### config.mk
export PLATFORM = asap7
export DESIGN_NAME = system_load_buffer
export DESIGN_NICKNAME = d
export VERILOG_FILES = /design/src/rtl/system_load_buffer_pkg.sv /design/src/rtl/system_load_buffer_hazard.sv /design/src/rtl/system_load_buffer.sv
export SDC_FILE = /design/constraint.sdc
export NUM_CORES = 1
export LEC_CHECK = 0
export ABC_CLOCK_PERIOD_IN_PS = 290
export BUFFER_PORTS_ARGS = -buffer_cell BUFx2_ASAP7_75t_R
export CAP_MARGIN = 10
export CORE_MARGIN = 1
export CORE_UTILIZATION = 45
export CORNER = BC
export DETAILED_ROUTE_END_ITERATION = 10
export PLACE_DENSITY = 0.73
export SETUP_SLACK_MARGIN = 30.0
export SYNTH_ARGS = -nofsm -noshare
export SYNTH_HDL_FRONTEND = slang
export SYNTH_SLANG_ARGS = --single-unit
### constraint.sdc
# times in ps, capacitances in fF
create_clock -name system1000 -period 290 [get_ports system1000]
set_clock_uncertainty 10 [all_clocks]
set_input_delay 14.5 -clock system1000 [delete_from_list [all_inputs] [get_ports system1000]]
set_output_delay 14.5 -clock system1000 [all_outputs]
set_load 5 [all_outputs]
### src/rtl/system_load_buffer_pkg.sv
// Shared types for the load/store buffer stage: ld_code values, widths, FSM states.
// Latency: n/a (declarations only).
// Backpressure: n/a.
package system_types;

  localparam int REG_W  = 5;
  localparam int ADDR_W = 16;
  localparam int DATA_W = 32;

  // Destination-write source selected by decode
  localparam logic [1:0] LD_NONE = 2'b00;
  localparam logic [1:0] LD_ALU  = 2'b01;
  localparam logic [1:0] LD_MEM  = 2'b10;
  localparam logic [1:0] LD_IMM  = 2'b11;

  typedef enum logic [1:0] {
    IDLE    = 2'b00,
    WAIT_LD = 2'b01,
    WAIT_ST = 2'b10,
    WB      = 2'b11
  } lsb_state_t;

  // True for codes whose register write happens downstream in the same cycle
  function automatic logic is_direct_write(input logic [1:0] code);
    return (code == LD_ALU) || (code == LD_IMM);
  endfunction

endpackage

### src/rtl/system_load_buffer_hazard.sv
// Stall decision for the load buffer: wait states plus read-after-load and write-collision hazards.
// Latency: purely combinational.
// Backpressure: stall_o is the backpressure itself; it holds decode while asserted.
module load_hazard_check
  import system_types::*;
#(
  parameter int RW = 5
) (
  input  lsb_state_t      state_i,
  input  logic [RW-1:0]   buf_last_i,
  input  logic [RW-1:0]   rs_a_i,
  input  logic [RW-1:0]   rs_b_i,
  input  logic [RW-1:0]   to_reg_i,
  input  logic [1:0]      ld_code_i,
  input  logic            op_valid_i,
  output logic            stall_o
);

  logic busy;
  logic in_wb;
  logic raw_hit;
  logic wr_hit;

  // Decode hazards against the register being written back this cycle
  always_comb begin
    busy    = (state_i == WAIT_LD) || (state_i == WAIT_ST);
    in_wb   = op_valid_i && (state_i == WB);
    // r0 never carries a buffered write, so reading it is never a hazard
    raw_hit = in_wb && (buf_last_i != '0) &&
              ((rs_a_i == buf_last_i) || (rs_b_i == buf_last_i));
    // The buffered write owns the port this cycle; a same-register direct write waits
    wr_hit  = in_wb && is_direct_write(ld_code_i) && (to_reg_i == buf_last_i);
    stall_o = busy || raw_hit || wr_hit;
  end

endmodule

### src/rtl/system_load_buffer.sv
// Deferred load/store stage: issues one data-memory request at a time, returns load data as a one-cycle (buf_last, buf_data) pair.
// Latency: request one cycle after acceptance; load writeback one cycle after mem_ack (minimum 2 cycles).
// Backpressure: stall_o holds decode while a request is outstanding or a writeback hazard exists; mem_req holds until mem_ack.
module system_load_buffer
  import system_types::*;
#(
  parameter int ADDR_W = 16,
  parameter int DATA_W = 32,
  parameter int REG_W  = 5
) (
  input  logic              system1000,
  input  logic              system1000_rstn,
  input  logic              op_valid,
  input  logic [1:0]        ld_code,
  input  logic              st_en,
  input  logic [REG_W-1:0]  to_reg,
  input  logic [REG_W-1:0]  rs_a,
  input  logic [REG_W-1:0]  rs_b,
  input  logic [ADDR_W-1:0] mem_addr_i,
  input  logic [DATA_W-1:0] st_data_i,
  output logic              stall_o,
  output logic              mem_req,
  output logic              mem_we,
  output logic [ADDR_W-1:0] mem_addr,
  output logic [DATA_W-1:0] mem_wdata,
  input  logic              mem_ack,
  input  logic [DATA_W-1:0] mem_rdata,
  output logic [REG_W-1:0]  buf_last,
  output logic [DATA_W-1:0] buf_data
);

  lsb_state_t        state_q, state_d;
  logic [REG_W-1:0]  pend_reg_q, pend_reg_d;
  logic [ADDR_W-1:0] addr_q, addr_d;
  logic [DATA_W-1:0] wdata_q, wdata_d;
  logic [REG_W-1:0]  buf_last_q, buf_last_d;
  logic [DATA_W-1:0] buf_data_q, buf_data_d;

  logic accept;
  logic acc_load;
  logic acc_store;

  load_hazard_check #(
    .RW (REG_W)
  ) u_hazard (
    .state_i    (state_q),
    .buf_last_i (buf_last_q),
    .rs_a_i     (rs_a),
    .rs_b_i     (rs_b),
    .to_reg_i   (to_reg),
    .ld_code_i  (ld_code),
    .op_valid_i (op_valid),
    .stall_o    (stall_o)
  );

  // Acceptance only when no request is outstanding; direct writes need no local action
  always_comb begin
    accept    = op_valid && !stall_o && ((state_q == IDLE) || (state_q == WB));
    acc_load  = accept && (ld_code == LD_MEM);
    acc_store = accept && st_en && (ld_code != LD_MEM);
  end

  // Next-state and datapath capture
  always_comb begin
    state_d    = state_q;
    pend_reg_d = pend_reg_q;
    addr_d     = addr_q;
    wdata_d    = wdata_q;
    buf_last_d = '0;          // writeback lasts exactly one cycle
    buf_data_d = buf_data_q;

    unique case (state_q)
      IDLE, WB: begin
        // mem_ack is meaningless here and deliberately ignored
        if (acc_load) begin
          pend_reg_d = to_reg;
          addr_d     = mem_addr_i;
          state_d    = WAIT_LD;
        end else if (acc_store) begin
          addr_d     = mem_addr_i;
          wdata_d    = st_data_i;
          state_d    = WAIT_ST;
        end else begin
          state_d    = IDLE;
        end
      end
      WAIT_LD: begin
        if (mem_ack) begin
          buf_data_d = mem_rdata;
          buf_last_d = pend_reg_q;  // r0 destination yields buf_last = 0: no write
          state_d    = WB;
        end
      end
      WAIT_ST: begin
        if (mem_ack) begin
          state_d = IDLE;
        end
      end
      default: state_d = IDLE;
    endcase
  end

  // State and captured-operand registers
  always_ff @(posedge system1000 or negedge system1000_rstn) begin
    if (!system1000_rstn) begin
      state_q    <= IDLE;
      pend_reg_q <= '0;
      addr_q     <= '0;
      wdata_q    <= '0;
      buf_last_q <= '0;
      buf_data_q <= '0;
    end else begin
      state_q    <= state_d;
      pend_reg_q <= pend_reg_d;
      addr_q     <= addr_d;
      wdata_q    <= wdata_d;
      buf_last_q <= buf_last_d;
      buf_data_q <= buf_data_d;
    end
  end

  // Request is decoded from state so an async reset drops it without a clock edge
  always_comb begin
    mem_req   = (state_q == WAIT_LD) || (state_q == WAIT_ST);
    mem_we    = (state_q == WAIT_ST);
    mem_addr  = addr_q;
    mem_wdata = wdata_q;
    buf_last  = buf_last_q;
    buf_data  = buf_data_q;
  end

endmodule

Word-level counts from Yosys, hierarchy flattened:

Cells that the tools add are included.

* logic and storage cells: 54
* bits in registers: 92
* output and inout port bits: 88

* bitwise logic cells: 1
* equal/unequal tests: 12
* multiplexer cells: 9
* reduce and logical (&&, ||, !) cells: 26

Operators by type and width (number)
* $mux 16: 2
* $eq 5x5->1: 3
* $logic_and 1x1->1: 10
* $mux 5: 2
* $eq 2x2->1 const B: 4
* $mux 2: 4
* $reduce_and 2->1: 4
* $logic_or 1x1->1: 6
* $pmux 2 s3: 1
* $reduce_bool 5->1: 1
* $eq 2x1->1 const B: 2
* $ne 2x2->1 const B: 2
* $reduce_and 3->1: 1
* $logic_not 2->1: 1
* $ne 2x1->1 const B: 1
* $reduce_bool 2->1: 1
* $reduce_or 2->1: 1
* $logic_not 1->1: 1
* $not 1->1: 1

Depth between registers and ports, before layout:

* depth after elaboration: 14
* mapped depth: 8
* gate-level depth less buffers: 5

Hierarchy:

A second synthesis with hierarchy kept.

* cell total of the unflattened synthesis: 422
* area, all modules: 62.577 um^2

By module, submodules not included
* system_load_buffer: seq. area each 34.875 um^2, instances 1, area an instance 58.991 um^2, cells each 394
* load_hazard_check: seq. area each 0.000 um^2, instances 1, area an instance 3.587 um^2, cells each 28

Worst setup path before layout:

Ideal clock, no wire load.

* path type: register to register
* start: reg buf_last_q[3] (netlist: buf_last[3])
* end: reg wdata_q[0] (netlist: mem_wdata[0])
* data required time: 265.3 ps
* path slack: 64.8 ps
* cell stages (with the launch flop): 8
* period minus slack after synthesis: 225.2 ps
* setup time: 14.7 ps
* arrival: 200.5 ps
* path through: DFFASRHQNx1 -> XNOR2x2 -> OR5x1 -> AO21x2 -> BUFx6f -> NAND3x2 -> BUFx6f -> AO21x2

* word-level cells in the longest chain between the ends: 11
* elaborated cells between the ends (all ways): 18
* those cells by class: eq/ne: 3; bitwise: 1; reduce/logical: 14

RTL lines
* start, declared: line system_load_buffer.sv:36 `logic [REG_W-1:0] buf_last_q, buf_last_d;`
* start signal, assigned: line system_load_buffer.sv:117 `buf_last_q <= buf_last_d;`
* $eq 5x5->1 or $reduce_bool 5->1 (tied branches): line system_load_buffer_hazard.sv:30, system_load_buffer_hazard.sv:29
* $logic_or 1x1->1 or $logic_and 1x1->1 (tied branches): line system_load_buffer_hazard.sv:30, system_load_buffer_hazard.sv:29
* $logic_and 1x1->1: line system_load_buffer_hazard.sv:29 `raw_hit = in_wb && (buf_last_i != '0) &&`
* $logic_or 1x1->1: line system_load_buffer_hazard.sv:33 `stall_o = busy || raw_hit || wr_hit;`
* $logic_or 1x1->1 *: line system_load_buffer_hazard.sv:33
* $logic_not 1->1 *: line system_load_buffer.sv:58 `accept = op_valid && !stall_o && ((state_q == IDLE) || (state_q == WB));`
* $logic_and 1x1->1 * (2 in series): line system_load_buffer.sv:58
* $logic_and 1x1->1, on equally long branches: line system_load_buffer.sv:60, system_load_buffer.sv:59
* $logic_and 1x1->1 or $not 1->1 (tied branches)
* $reduce_and 3->1 (no line) *
* end signal, assigned: line system_load_buffer.sv:116 `wdata_q <= wdata_d;`
* end, declared: line system_load_buffer.sv:35 `logic [DATA_W-1:0] wdata_q, wdata_d;`

Mark *: on every way between the ends. The rest lies on a longest branch, timed or not.
A chain may end at the register's enable or synchronous reset.

Worst setup path after layout:

* start: reg buf_last_q[3] (netlist: buf_last[3])
* end: reg wdata_q[18] (netlist: mem_wdata[18])

Same word-level chain as after synthesis.

==> impl_metrics.xml <==
<?xml version="1.0" encoding="UTF-8"?>
<metrics>
  <group name="outcome">
    <metric name="run_status" unit="">completed</metric>
  </group>
  <group name="power_and_ir_drop">
    <metric name="power_frac_seq" unit="">0.328</metric>
    <metric name="p_per_area" unit="nW/um^2">25820</metric>
    <metric name="total_leakage_power" unit="nW">49.57</metric>
    <metric name="clock_power_share" unit="">0.109</metric>
    <metric name="comb_power_share" unit="">0.564</metric>
    <metric name="sw_frac_of_total" unit="">0.4230</metric>
    <metric name="worst_case_vdd_ir_drop" unit="uV">9216</metric>
    <metric name="power.internal" unit="W">0.001507</metric>
    <metric name="switching_power" unit="W">0.001105</metric>
  </group>
  <group name="floorplanning">
    <metric name="initial_core_utilization" unit="">0.4612</metric>
    <metric name="die_area" unit="sq um">191.4</metric>
    <metric name="pin_count" unit="">190</metric>
    <metric name="row_count" unit="">43</metric>
    <metric name="core" unit="sq um">136.7</metric>
    <metric name="chipWidth" unit="microns">13.83</metric>
    <metric name="floorplan.die.height" unit="microns">13.83</metric>
  </group>
  <group name="worst_setup_path">
    <metric name="crit_arrival" unit="ps">284</metric>
    <metric name="critical_path_required" unit="ps">314</metric>
    <metric name="endpoint_kind" unit="">flop</metric>
    <metric name="critPathMaxStageDelay" unit="ps">46</metric>
    <metric name="crit_buf_inv" unit="">3</metric>
    <metric name="worst-r2r-cell-count" unit="">8</metric>
    <metric name="critPathMaxFanout" unit="">32</metric>
    <metric name="worst_path_most_repeated_cell" unit="">AO21x2_ASAP7_75t_R</metric>
    <metric name="setup.worst_path.class" unit="">reg2reg</metric>
    <metric name="worstSetupPathDepth" unit="">8</metric>
    <metric name="setup.worst_path.start_class" unit="">flop</metric>
    <metric name="critical-path-slowest-cell" unit="">DFFASRHQNx1_ASAP7_75t_R</metric>
    <metric name="critical_path.top_delay_family" unit="">buffers and inverters</metric>
    <metric name="cp_cell_sequence" unit="">BUFx3, XNOR2x2, OR5x1, AO21x2, BUFx4f, NAND3x2, BUFx10, AO21x2</metric>
  </group>
  <group name="placed_design">
    <metric name="portBuffers" unit="">189</metric>
    <metric name="placed_cells" unit="">776</metric>
    <metric name="routabilityCongestion" unit="">0.5780</metric>
    <metric name="detailedPlacementHpwl" unit="microns">1153</metric>
  </group>
  <group name="routing">
    <metric name="postRouteWirelength" unit="microns">1891</metric>
    <metric name="wl_per_cell" unit="microns">1.841</metric>
    <metric name="antenna_left" unit="">0</metric>
    <metric name="dr.first_iter.drc_count" unit="">139</metric>
    <metric name="number_of_search_and_repair_iterations_in_the_first_detailed_routing_pass" unit="">4</metric>
    <metric name="vias_per_cell" unit="">6.127</metric>
    <metric name="num_vias" unit="">6292</metric>
    <metric name="post-route-drc-count" unit="">0</metric>
  </group>
  <group name="timing">
    <metric name="relSlewSlack" unit="">0.6891</metric>
    <metric name="setup_viol" unit="">0</metric>
    <metric name="timing_max_transition_violations_final" unit="">0</metric>
    <metric name="timing.fmax" unit="MHz">3856</metric>
    <metric name="fin_worst_hold_slack" unit="ps">1.838</metric>
    <metric name="finalCritPeriodShare" unit="">0.8942</metric>
    <metric name="worst-slew-pin-transition" unit="ps">99.49</metric>
    <metric name="period_needed" unit="ps">259.3</metric>
    <metric name="grt_setup_unrepaired" unit="">false</metric>
    <metric name="number_of_failing_hold_endpoints_at_the_final_stage" unit="">0</metric>
    <metric name="final.setup.tns" unit="ps">0</metric>
  </group>
  <group name="global_routing">
    <metric name="global_route.overflow_total" unit="">0</metric>
    <metric name="vias_in_the_first_global_route" unit="">5716</metric>
    <metric name="globalRouteTotalUtil" unit="">0.1121</metric>
    <metric name="grt_max_degree" unit="">45</metric>
    <metric name="global_route_wire_length_before_repair" unit="microns">2773</metric>
  </group>
  <group name="clock_network">
    <metric name="numClockSinks" unit="">92</metric>
    <metric name="worstSkewPairLatency" unit="ps">48</metric>
    <metric name="cts_tree" unit="">done</metric>
    <metric name="worst_setup_hold_path_clk_slew" unit="ps">20</metric>
    <metric name="ctsHtreeMaxLevel" unit="">3</metric>
    <metric name="cts_buffer_count" unit="">9</metric>
    <metric name="ctsRootBufferMaster" unit="">BUFx4_ASAP7_75t_R</metric>
    <metric name="max-clock-path-buffers" unit="">2</metric>
  </group>
  <group name="run">
    <metric name="drv_cap" unit="">0</metric>
  </group>
  <group name="yosys">
    <metric name="ys_seq_area_frac" unit="">0.5533</metric>
    <metric name="synth_cell_type_count" unit="">28</metric>
    <metric name="mappedNetlistArea" unit="sq um">63.03</metric>
    <metric name="ys_seq_elements" unit="">92</metric>
    <metric name="synth_cells" unit="">428</metric>
    <metric name="postSynthAreaPerCell" unit="sq um">0.1473</metric>
    <metric name="ys_warn_count" unit="">1</metric>
  </group>
  <group name="finish">
    <metric name="area_growth" unit="%">60.47</metric>
    <metric name="post_route_insts_no_fill" unit="">1027</metric>
    <metric name="filler_cell_count" unit="">587</metric>
    <metric name="finalNetCount" unit="">1039</metric>
    <metric name="drive_gt1_frac" unit="">0.5420</metric>
    <metric name="final_common_cell" unit="">BUFx2_ASAP7_75t_R</metric>
    <metric name="num_antenna_cells" unit="">0</metric>
    <metric name="final_cell_mix" unit="">BUFx2_ASAP7_75t_R (416), INVx1_ASAP7_75t_R (93), DFFASRHQNx1_ASAP7_75t_R (92), TIEHIx1_ASAP7_75t_R (92), AO21x1_ASAP7_75t_R (83)</metric>
  </group>
  <group name="min_path">
    <metric name="min_path_type" unit="">in2reg</metric>
    <metric name="hold_depth" unit="">5</metric>
  </group>
</metrics>
==> through the flow <==
| stage | instance area, sq um | worst slack [ps] | util | total power [W] |
|---|---|---|---|---|
| 3_5_place_dp | 81.74 | 36.69 | 0.5980 | 0.002193 |
| 4_1_cts | 95.67 | 31.03 | 0.7000 | 0.002540 |
| 6_report | 101.1 | 30.67 | 0.7400 | 0.002612 |
| 2_1_floorplan | 67.01 | 64.85 | - | 0.001859 |
| 5_1_grt | 101.1 | 29.51 | 0.7400 | 0.002683 |
| 3_3_place_gp | 81.74 | 40.31 | 0.5980 | 0.002179 |
==> routing by layer <==
metal | global-route usage | routed length, microns | up-vias
M3 | 0.2378 | 983 | 551
M4 | 0.02742 | 195 | 143
M2 | 0.2284 | 574 | 3299
M7 | 0 | 0 | -
M6 | 0 | 0 | 0
M5 | 0.05614 | 137 | 0
M1 | - | - | 2299
==> logic make-up (layout without fill, tap and decap cells) <==
kind of cell,count (synthesis),in the layout,synth area share
buffers and inverters,123,545,0.1080
other,1,92,0.0006940
XOR/XNOR,16,16,0.04118
AO/OA/AOI/OAI,96,96,0.1404
flip-flops,92,92,0.5533
AND/OR/NAND/NOR,100,100,0.1564
==> worst reg2reg max path, delay by kind of cell (launching register included) <==
kind | cells | stage delay [ps]
xor gates and xnor gates | 1 | 26
and+or+nand+nor | 2 | 46
buffers and inverters | 3 | 67
DFF | 1 | 46
AOI/OAI and AO/OA | 2 | 51
==> power groups by stage <==
| stage | clock, W | sequential (W) | combinational (W) |
|---|---|---|---|
| after floorplan | 0 | 0.000859 | 0.00100 |
| after global placement | 0 | 0.000868 | 0.00131 |
| after detailed placement | 0 | 0.000871 | 0.00132 |
| after CTS | 0.000286 | 0.000855 | 0.00140 |
| after global routing | 0.000299 | 0.000865 | 0.00152 |
| final | 0.000284 | 0.000856 | 0.00147 |
==> synth_stat cells <==
master | n | area, sq um
OA21x2_ASAP7_75t_R | 1 | 0.1021
NAND3x2_ASAP7_75t_R | 1 | 0.2916
TIEHIx1_ASAP7_75t_R | 1 | 0.04374
NAND3x1_ASAP7_75t_R | 1 | 0.1604
XNOR2x2_ASAP7_75t_R | 12 | 1.925
XOR2x2_ASAP7_75t_R | 2 | 0.3208
OR5x1_ASAP7_75t_R | 3 | 0.3499
AOI21x1_ASAP7_75t_R | 6 | 0.6998
BUFx6f_ASAP7_75t_R | 7 | 1.021
INVx1_ASAP7_75t_R | 94 | 4.112
NOR2x1_ASAP7_75t_R | 5 | 0.4374
OR2x2_ASAP7_75t_R | 1 | 0.08748
AND2x2_ASAP7_75t_R | 35 | 3.062
OR3x1_ASAP7_75t_R | 1 | 0.08748
AND4x1_ASAP7_75t_R | 48 | 4.899
AO221x1_ASAP7_75t_R | 1 | 0.1458
AO21x1_ASAP7_75t_R | 83 | 7.261
BUFx2_ASAP7_75t_R | 17 | 1.239
OR4x1_ASAP7_75t_R | 1 | 0.1021
XNOR2x1_ASAP7_75t_R | 2 | 0.3499
AND3x1_ASAP7_75t_R | 2 | 0.1750
AO21x2_ASAP7_75t_R | 3 | 0.3062
DFFASRHQNx1_ASAP7_75t_R | 92 | 34.88
AND5x1_ASAP7_75t_R | 1 | 0.1166
OA211x2_ASAP7_75t_R | 1 | 0.1166
BUFx3_ASAP7_75t_R | 5 | 0.4374
NAND2x1_ASAP7_75t_R | 1 | 0.08748
OA31x2_ASAP7_75t_R | 1 | 0.2187
==> registers in the layout, summed over array words and instances, names as in the netlist <==
register and flops:
mem_addr 16, buf_last 5, mem_wdata 32, pend_reg_q 5, buf_data 32, state_q 2
==> final cells by class <==
type                       count  area, sq um  area share
inverter                      94        4.126     0.04080
timing repair buffer         436        32.46      0.3209
clock inverter                 1      0.07290   0.0007208
sequential                    92        34.88      0.3448
tie                           92        4.024     0.03979
clock buffer                  14        1.589     0.01571
multi-input combinational    212        21.49      0.2125
tap                           86        2.508     0.02479
==> worst paths after layout <==
kind                                 start            end  slack (ps)
setup / recovery               buf_last[3]  mem_wdata[18]          31
hold / removal               mem_rdata[26]   buf_data[26]           2
setup reg to reg               buf_last[3]  mem_wdata[18]          31
hold reg to reg              mem_wdata[10]  mem_wdata[10]          32
max in group asynchronous  system1000_rstn   buf_data[20]         225
min in group asynchronous  system1000_rstn    buf_last[1]          10
==> repair_timing <==
| action | 4_1_cts | 5_1_grt |
|---|---|---|
| pin swaps | 1 | 2 |
| gates resized for setup | 0 | 9 |
| endpoints found under the setup margin | 1 | 40 |
| setup buffers | 7 | 3 |
| endpoints found under the hold margin | 111 | 60 |
| hold buffers | 160 | 66 |
No activity file was read; power rests on OpenSTA's default activity.
